**config.mk**
```make
export PLATFORM = ihp-sg13g2
export DESIGN_NAME = inst_sram_responder
export DESIGN_NICKNAME = d
export VERILOG_FILES = /design/src/rtl/inst_sram_responder.sv
export SDC_FILE = /design/constraint.sdc
export NUM_CORES = 1
export LEC_CHECK = 0
export BUFFER_PORTS_ARGS = -buffer_cell sg13g2_buf_2
export CAP_MARGIN = 30
export CELL_PAD_IN_SITES_DETAIL_PLACEMENT = 1
export CELL_PAD_IN_SITES_GLOBAL_PLACEMENT = 2
export CORE_UTILIZATION = 41
export DETAILED_ROUTE_END_ITERATION = 16
export HOLD_SLACK_MARGIN = 0.05
export PLACE_DENSITY_LB_ADDON = 0.12
export SLEW_MARGIN = 20
export SYNTH_ARGS = -nofsm -noshare
export SYNTH_HDL_FRONTEND = slang
export SYNTH_SLANG_ARGS = --single-unit
```
**constraint.sdc**
```tcl
create_clock -name clk -period 1.4 [get_ports clk]
set_input_delay 0.21 -clock clk [delete_from_list [all_inputs] [get_ports clk]]
set_output_delay 0.21 -clock clk [all_outputs]
set_load 0.05 [all_outputs]
```
**src/rtl/inst_sram_responder.sv**
```systemverilog
// Instruction SRAM-like responder: queues fetch requests, reads a 1-cycle RAM,
// answers strictly in order. Ports: inst_* handshake to master, ram_* to RAM.
module inst_sram_responder #(
  parameter int DEPTH = 4,
  parameter int LAT   = 0
) (
  input  logic        clk,
  input  logic        resetn,
  input  logic        inst_req,
  input  logic [31:0] inst_addr,
  output logic        inst_addr_ok,
  output logic        inst_data_ok,
  output logic [31:0] inst_rdata,
  output logic        ram_en,
  output logic [31:0] ram_addr,
  input  logic [31:0] ram_rdata
);

  localparam int PW  = (DEPTH > 1) ? $clog2(DEPTH) : 1;
  localparam int CW  = $clog2(DEPTH + 1);
  localparam int CW1 = CW + 1;
  localparam logic [PW-1:0] LAST  = PW'(DEPTH - 1);
  localparam logic [2:0]    WINIT = (LAT > 0) ? 3'(LAT - 1) : 3'd0;
  localparam bit            HAS_WAIT = (LAT > 0);

  typedef enum logic [1:0] {
    S_IDLE,
    S_WAIT,
    S_READ
  } state_t;

  state_t        state;
  logic [29:0]   mem [DEPTH];
  logic [PW-1:0] wr_ptr;
  logic [PW-1:0] rd_ptr;
  logic [CW-1:0] fifo_cnt;
  logic          resp_pend;
  logic [2:0]    wait_cnt;
  logic          push;
  logic          pop;
  logic [CW:0]   occ;
  logic          unused_ok;

  assign unused_ok = ^inst_addr[1:0];

  // A response in flight still holds its slot until data_ok.
  assign occ = {1'b0, fifo_cnt} + {{CW{1'b0}}, resp_pend};
  assign inst_addr_ok = occ < CW1'(DEPTH);
  assign push = inst_req && inst_addr_ok;
  assign pop  = (state == S_READ);

  assign ram_en       = pop;
  assign ram_addr     = pop ? {mem[rd_ptr], 2'b00} : 32'h0;
  assign inst_data_ok = resp_pend;
  assign inst_rdata   = resp_pend ? ram_rdata : 32'h0;

  always_ff @(posedge clk) begin
    if (push) mem[wr_ptr] <= inst_addr[31:2];
  end

  always_ff @(posedge clk or negedge resetn) begin
    if (!resetn) begin
      state     <= S_IDLE;
      wr_ptr    <= '0;
      rd_ptr    <= '0;
      fifo_cnt  <= '0;
      resp_pend <= 1'b0;
      wait_cnt  <= 3'd0;
    end else begin
      if (push) wr_ptr <= (wr_ptr == LAST) ? '0 : wr_ptr + PW'(1);
      if (pop)  rd_ptr <= (rd_ptr == LAST) ? '0 : rd_ptr + PW'(1);
      if (push && !pop)
        fifo_cnt <= fifo_cnt + CW'(1);
      else if (pop && !push)
        fifo_cnt <= fifo_cnt - CW'(1);
      resp_pend <= pop;
      unique case (state)
        S_IDLE: begin
          if (fifo_cnt != '0) begin
            if (HAS_WAIT) begin
              state    <= S_WAIT;
              wait_cnt <= WINIT;
            end else begin
              state <= S_READ;
            end
          end
        end
        S_WAIT: begin
          if (wait_cnt == 3'd0) state <= S_READ;
          else wait_cnt <= wait_cnt - 3'd1;
        end
        S_READ: begin
          // Same-cycle push is not visible yet; only older entries count.
          if (fifo_cnt > CW'(1)) begin
            if (HAS_WAIT) begin
              state    <= S_WAIT;
              wait_cnt <= WINIT;
            end else begin
              state <= S_READ;
            end
          end else begin
            state <= S_IDLE;
          end
        end
        default: state <= S_IDLE;
      endcase
    end
  end

endmodule

```
**Word level (Yosys, flattened, before mapping)**

Memory sizes are Yosys's and may differ from the RTL's.
Index checks and enable logic that the tools add are counted.

- Flip-flop bits (word level): 13
- Bits in writable memories: 120
- Bits of input ports: 67
- Output and inout bits: 67
- Memories kept: 1

- Add/sub/neg operators: 6
- $lt $le $gt $ge: 2
- Equal/unequal tests: 6
- Mux-type cells: 12
- Bitwise logic cells: 1
- Reduce and logical (&&, ||, !) cells: 11

Memory list:

| memory | depth | bits a word | rd ports | clocked after memory_dff | wr ports | RTL line | RTL |
|---|---|---|---|---|---|---|---|
| mem | 4 | 30 | 1 | 0 | 1 | 33 | `logic [29:0] mem [DEPTH];` |

Operators by type and width:

| kind | count |
|---|---|
| 2-to-1 mux 32 bit | 2 |
| 2-to-1 mux 2 bit | 5 |
| == test 2 bit (second input constant) | 3 |
| 2-to-1 mux 3 bit | 2 |
| case mux 2 bit (3 select lines) | 1 |
| subtractor 3 x 1 -> 3 bit (second input constant) | 2 |
| adder 2 x 1 -> 2 bit (second input constant) | 2 |
| adder 3 x 1 -> 4 bit | 1 |
| < comparator 4 x 3 -> 1 bit (second input constant) | 1 |
| != test 2 bit (second input constant) | 2 |
| AND reduction 2 bit | 2 |
| adder 3 x 1 -> 3 bit (second input constant) | 1 |
| > comparator 3 x 1 -> 1 bit (second input constant) | 1 |
| logical AND 1 bit | 3 |
| logical NOT 3 bit | 1 |
| nonzero test 3 bit | 1 |
| == test 2 x 1 -> 1 bit (second input constant) | 1 |
| logical NOT 1 bit | 2 |
| logical NOT 2 bit | 1 |
| 2-to-1 mux 1 bit | 2 |
| nonzero test 2 bit | 1 |
| NOT 1 bit | 1 |

**Longest topological paths before layout**

Gate-level depths: netlist of the first run.

- Word-level depth: 7
- Gate-level depth with buffers: 7
- Gate-level depth less buffers: 4

**Worst setup path after synthesis of the first run**

Ideal clock, no wire load.

- Path type: flip-flop to flip-flop
- From: register resp_pend, in the netlist inst_data_ok
- To: memory mem[3][0]
- Library setup time: 0.122 ns
- Arrival time: 1.096 ns
- Path slack: 0.183 ns
- Cell stages (with the launch flop): 8
- Path buffers: 3
- Period minus slack after synthesis: 1.217 ns
- Cell sequence: dfrbpq_1 buf_8 and3_2 nor3_2 and2_1 buf_8 buf_16 mux2_1

- Cells in the longest elaborated chain, start to end: 5

Ends and longest elaborated chain:

| what | RTL line | RTL |
|---|---|---|
| from (decl) | 37 | `logic resp_pend;` |
| from (signal assigned) | 76 | `resp_pend <= pop;` |
| adder 3 x 1 -> 4 bit | 47 | `assign occ = {1'b0, fifo_cnt} + {{CW{1'b0}}, resp_pend};` |
| < comparator 4 x 3 -> 1 bit | 48 | `assign inst_addr_ok = occ < CW1'(DEPTH);` |
| logical AND 1 bit | 49 | `assign push = inst_req && inst_addr_ok;` |
| 2-to-1 mux 1 bit | 58 | `if (push) mem[wr_ptr] <= inst_addr[31:2];` |
| 2-to-1 mux 1 bit (implied by the code) | 58 |  |
| to (decl) | 33 |  |

No other way between the ends.

**Final worst setup path of the first run**

- From: register rd_ptr[0]
- To: output port ram_addr[26]

- Cells in the longest elaborated chain, start to end: 2

Ends and longest elaborated chain:

| what | RTL line | RTL |
|---|---|---|
| from (decl) | 35 | `logic [PW-1:0] rd_ptr;` |
| from (signal assigned) | 71 | `if (pop) rd_ptr <= (rd_ptr == LAST) ? '0 : rd_ptr + PW'(1);` |
| memory read (4 x 30 bit) | n/a |  |
| 2-to-1 mux 32 bit | 53 | `assign ram_addr = pop ? {mem[rd_ptr], 2'b00} : 32'h0;` |
| to (decl) | 15 | `output logic [31:0] ram_addr,` |

No other way between the ends.

==> impl_metrics.tcl, run 1 <==
set metrics [dict create \
    status "complete, but fails checks" \
    violations "fanout limit, setup timing" \
    synthesized_area_fraction_occupied_by_ao_oa_aoi_and_oai_cells_pct 0.503 \
    number_of_global_route_vias_before_repair 4668 \
    antenna-diode-count 0 \
    min_period_over_period_pct 101 \
    synth_top_area_share_pct 56.6 \
    chipHeight_microns 200 \
    grtUsageTotal_pct 7.70 \
    routed_wl_microns 22400 \
    syn_area_sq_um 11200 \
    end_kind "primary output" \
    p_leak_uw 0.779 \
    max_stage_delay_ns 0.24 \
    floorplan.initialDensity_pct 41.7 \
    die-area_sq_um 40000 \
    cap_viol_max_count 0 \
    globalplace.congestion 0.496 \
    drive_gt1_share_pct 30.9 \
    drt_pass1_iterations 4 \
    cts_made_buffers 49 \
    worstPathArrival_ns 1.20 \
    dp.final_hpwl_microns 16600 \
    clk_latency_ns 0.37 \
    slew_headroom_pct 89.0 \
    design.portCount 134 \
    fin_nets 816 \
    number_of_max_fanout_violations_in_the_final_report 1 \
    yosys.area.top_type "dfrbpq_1" \
    core.rowCount 43 \
    syn-instance-count 413 \
    ant_nets 0 \
    fmax_ghz 0.708 \
    final-max-slew-violation-count 0 \
    synth.area.top_cells "dfrbpq_1 57%, mux2_1 20%, mux4_1 10%" \
    cts_max_path_buffers 3 \
    grt_setup_unrepaired "yes" \
    count_of_input_and_output_buffers 129 \
    report.final.setup_viol 1 \
    yosys.area_share.simple_pct 7.26 \
    post-route-min-period_ns 1.41 \
    synth_seq_area_share_pct 56.6 \
    cellPowerDensity_nw_per_um2 1340 \
    ys_seq_elements 129 \
    ys_dominant_reg_cell "dfrbpq_1" \
    post-synth-top-count-cell "dfrbpq_1" \
    area.growth.synth_to_final_pct 40.0 \
    largest_vdd_supply_drop_mv 14.9 \
    synth.yosys.warnings 1 \
    min_path_type "in -> reg" \
    clock_sink_count 129 \
    synth_comb_area_leader "multiplexers" \
    most_frequent_cell_on_critical_path "buf_8" \
    critical_path_required_ns 1.19 \
    postSynthAreaPerCell_sq_um 27.0 \
    pin_count_of_the_biggest_net_entering_global_routing 17 \
    timing.critical_path.max_delay_family "buffers and inverters" \
    worstSetupStartpointType "flop" \
    coreArea_sq_um 26800 \
    finalHoldViolations 0 \
    dp_worst_setup_slack_ns 0.0554 \
    die_span_in_x_microns 200 \
    critical_path.cell_chain "buf_8, buf_8, mux4_1, and2_2, buf_8" \
    finalClockSkew_ns 0.00663 \
    remaining_drc_errors 0 \
    gr-total-overflow 0 \
    critical_path_peak_fanout 7 \
    crit_path_top_delay_cell "mux4_1" \
    post_synthesis_xor_xnor_area_fraction_pct 0.520 \
    nWellTaps 0 \
    num_vias 4007 \
    vias_per_cell 5.36 \
    critPathBufInv 3 \
    worst-setup-path-type "reg -> out" \
    cts_tree "built" \
    clk_pin_slew_worst_paths_ns 0.02 \
    htree_num_levels 5 \
    final_setup_margin_ns -0.0123 \
    wl_per_cell_microns 30.0 \
    totalNegativeSetupSlack_ns -0.0123 \
    timing_worst_slew_pin_value_ns 0.276 \
    post_synth_mux_area_share_pct 29.9 \
    synth.distinct_cells 27 \
    number_of_antenna_violations_at_the_first_check_in_global_routing 0 \
    ctsRootBufferMaster "buf_8" \
    drtIter0Drc 146 \
    synth_top_cells_by_count "129 x dfrbpq_1, 121 x mux2_1, 63 x and2_1, 30 x mux4_1, 13 x buf_1" \
    wire_length_of_the_first_global_routing_pass_microns 34300 \
]
state kept, by name (all words and copies together), names as in the netlist:
name          count
rd_ptr            2
wr_ptr            2
fifo_cnt          3
state             1
inst_data_ok      1
mem             120
where the power goes:
group	switching [uW]	internal, uW
Clock	1380	3380
Combinational	3590	4420
Sequential	682	7540
path summary, 6_finish.rpt:
path | startpoint | to | slack, ns | cells past startpoint
max reg2reg | fifo_cnt[2] | mem[0][9] | 0.15 | 5
min | inst_addr[31] | mem[3][29] | 0.07 | 2
max | rd_ptr[0] | ram_addr[26] | -0.01 | 5
max in group asynchronous | resetn | wr_ptr[0] | 0.73 | 3
min reg2reg | mem[1][17] | mem[1][17] | 0.32 | 1
min in group asynchronous | resetn | rd_ptr[1] | 0.37 | 2
routing by layer:
layer / wire, microns / global-route usage (%)
Metal2: 12900 / 19.8
Metal3: 9480 / 11.8
Metal4: 103 / 0.0332
Metal5: 0 / 0
cells in the final DEF, fill, tap and decap left out, types with 11 or more instances in the layout:
master,synthesis,final
mux2_1,121,121
and2_2,0,11
and2_1,63,52
buf_1,13,15
buf_16,3,21
dfrbpq_1,129,125
mux4_1,30,30
dlygate4sd3_1,0,23
buf_4,1,23
buf_2,4,106
buf_8,12,59
tiehi,1,120
through the flow:
stage / hold slack [ns] / util (%) / power, uW / cells / cell area, sq um
final: 0.0673 / 58.4 / 21000 / 748 / 15600
after floorplan: 0.290 / - / 13300 / 533 / 12000
after global routing: 0.0539 / 58.4 / 21900 / 748 / 15600
after CTS: 0.0500 / 57.4 / 20800 / 744 / 15400
after detailed placement: 0.309 / 48.7 / 14900 / 673 / 13000
after global placement: 0.303 / 48.7 / 14800 / 673 / 13000
worst register-to-register path, stage by stage, from the launching register on:
cell and delay, ns:
dfrbpq_1 0.22, nand2b_2 0.17, nor3_2 0.15, nand2b_2 0.22, buf_1 0.20, mux2_1 0.17
cell families after synthesis:
family / Yosys count
other: 2
buffers and inverters: 34
flip-flops: 129
AND/OR/NAND/NOR: 87
XOR/XNOR: 4
AO/OA/AOI/OAI: 6
multiplexers: 151
timing repair:
item | 4_1_cts | 5_1_grt
hold buffers | 19 | 4
endpoints found under the setup margin | 47 | 64
endpoints found under the hold margin | 48 | 10
resized for setup | 74 | 29
setup buffers | 2 | 0
layout make-up:
type | instances | area [sq um]
Clock inverter | 1 | 5.44
Sequential cell | 129 | 6330
Clock buffer | 49 | 1500
Fill cell | 1536 | 11100
Timing Repair Buffer | 198 | 2620
Tie cell | 122 | 885
Inverter | 1 | 5.44
Multi-Input combinational cell | 248 | 4280
No activity file was read; power rests on OpenSTA's default activity.
==> run 2: changes to the inputs <==
--- a/config.mk
+++ b/config.mk
@@ -11,8 +11,10 @@
 export CELL_PAD_IN_SITES_GLOBAL_PLACEMENT = 2
 export CORE_UTILIZATION = 41
 export DETAILED_ROUTE_END_ITERATION = 16
+export GPL_TIMING_DRIVEN = 0
 export HOLD_SLACK_MARGIN = 0.05
 export PLACE_DENSITY_LB_ADDON = 0.12
+export SKIP_CTS_REPAIR_TIMING = 1
 export SLEW_MARGIN = 20
 export SYNTH_ARGS = -nofsm -noshare
 export SYNTH_HDL_FRONTEND = slang
==> impl_metrics.tcl, run 2 (synthesized netlist as in run 1, its figures left out) <==
set metrics [dict create \
    min_path_type "in -> reg" \
    status "complete, but fails checks" \
    number_of_global_route_vias_before_repair 4548 \
    slew_headroom_pct 90.7 \
    violations "fanout limit, setup timing" \
    final_setup_margin_ns -0.0313 \
    switching_power_uw 5800 \
    remaining_drc_errors 0 \
    num_vias 4070 \
    coreArea_sq_um 26800 \
    dp.final_hpwl_microns 16900 \
    reg2reg_setup_slack_ns 0.10 \
    largest_register "mem" \
    cts_made_buffers 49 \
    area.growth.synth_to_final_pct 48.2 \
    core.rowCount 43 \
    worst-setup-path-type "reg -> out" \
    nWellTaps 0 \
    ctsRootBufferMaster "buf_8" \
    wl_per_cell_microns 30.3 \
    totalNegativeSetupSlack_ns -0.166 \
    layout_top_registers "mem: 120 flops, fifo_cnt: 3 flops" \
    ant_nets 0 \
    final_common_cell "dfrbpq_1" \
    clk_latency_ns 0.37 \
    drtIter0Drc 188 \
    grt_setup_unrepaired "yes" \
    antenna-diode-count 0 \
    power.internal_uw 16100 \
    finalClockSkew_ns 0.00388 \
    final-max-slew-violation-count 0 \
    critical_path.cell_chain "buf_8, buf_16, buf_16, mux4_1, and2_1, buf_8" \
    dpl-instance-area_sq_um 13400 \
    timing_worst_slew_pin_value_ns 0.234 \
    worstPathArrival_ns 1.22 \
    hold_slack_ns 0.0659 \
    grtUsageTotal_pct 7.72 \
    number_of_max_fanout_violations_in_the_final_report 1 \
    vias_per_cell 5.30 \
    critical_path_peak_fanout 8 \
    report.final.setup_viol 16 \
    worstSetupStartpointType "flop" \
    drt_pass1_iterations 4 \
    timing.critical_path.max_delay_family "buffers and inverters" \
    cts_max_path_buffers 3 \
    count_of_input_and_output_buffers 129 \
    finalHoldViolations 0 \
    crit_path_top_delay_cell "mux4_1" \
    dp_worst_setup_slack_ns -0.267 \
    clock_sink_count 129 \
    fmax_ghz 0.699 \
    htree_num_levels 5 \
    post-route-min-period_ns 1.43 \
    swShare_pct 26.5 \
    number_of_antenna_violations_at_the_first_check_in_global_routing 0 \
    most-common-layout-cells "126 x dfrbpq_1, 121 x mux2_1, 120 x tiehi" \
    globalplace.congestion 0.478 \
    final_cell_area_sq_um 16500 \
    p_leak_uw 0.750 \
    design.portCount 134 \
    gr-total-overflow 0 \
    die-area_sq_um 40000 \
    drive_gt1_share_pct 33.9 \
    clk_pin_slew_worst_paths_ns 0.02 \
    final.fill_count 1483 \
    cellPowerDensity_nw_per_um2 1320 \
    fin_nets 836 \
    cts_tree "built" \
    min_period_over_period_pct 102 \
    clockPowerShare_pct 21.7 \
    combinational_share_of_power_pct 41.0 \
    max_stage_delay_ns 0.24 \
    end_kind "primary output" \
    core_util_final_pct 61.8 \
    largest_register_ffs 120 \
    chipHeight_microns 200 \
    cap_viol_max_count 0 \
    floorplan.initialDensity_pct 41.7 \
    die_span_in_x_microns 200 \
    p_seq_share_pct 37.3 \
    wire_length_of_the_first_global_routing_pass_microns 34400 \
    routed_wl_microns 23300 \
    pin_count_of_the_biggest_net_entering_global_routing 17 \
    critical_path_required_ns 1.19 \
    critPathBufInv 4 \
    largest_vdd_supply_drop_mv 21.8 \
]
[run 2: worst paths after layout]
check	depth (start not counted)	start	endpoint
setup / recovery	6	rd_ptr[0]	ram_addr[4]
hold / removal	2	inst_addr[3]	mem[1][1]
setup reg to reg	9	inst_data_ok	mem[0][15]
hold reg to reg	0	state[1]	inst_data_ok
max in group asynchronous	3	resetn	rd_ptr[0]
min in group asynchronous	2	resetn	state[1]
[run 2: metrics by stage]
| step | instances | total power, uW |
|---|---|---|
| final | 768 | 21900 |
| after global routing | 768 | 22800 |
| after CTS | 739 | 20000 |
| after detailed placement | 689 | 15200 |
| after global placement | 662 | 14900 |
| after floorplan | 533 | 13300 |
[run 2: cell type report]
type	count	area, sq um	share of cell area, %
clock inverter	1	5.44	0.0329
timing repair buffer	186	2810	17.0
multi-input combinational	248	4280	25.9
buffer	32	728	4.40
tie	122	885	5.35
clock buffer	49	1500	9.09
sequential	129	6330	38.2
inverter	1	5.44	0.0329
[run 2: power groups by stage]
stage               combinational [uW]  sequential [uW]  clock [uW]
CTS                               7060             8170        4810
global placement                  6790             8130           0
floorplan                         5330             7990           0
detailed placement                7000             8200           0
finish                            8990             8170        4760
global route                      9470             8310        5000
[run 2: routing by layer]
metal | global-route usage (%) | routed length [microns] | vias to the layer above | part of all wire (%)
Metal5 | 0 | 0 | - | 0
Metal4 | 0.0554 | 120 | 0 | 0.52
Metal3 | 11.7 | 9530 | 21 | 41
Metal2 | 19.9 | 13700 | 1846 | 59
Metal1 | - | - | 2203 | -
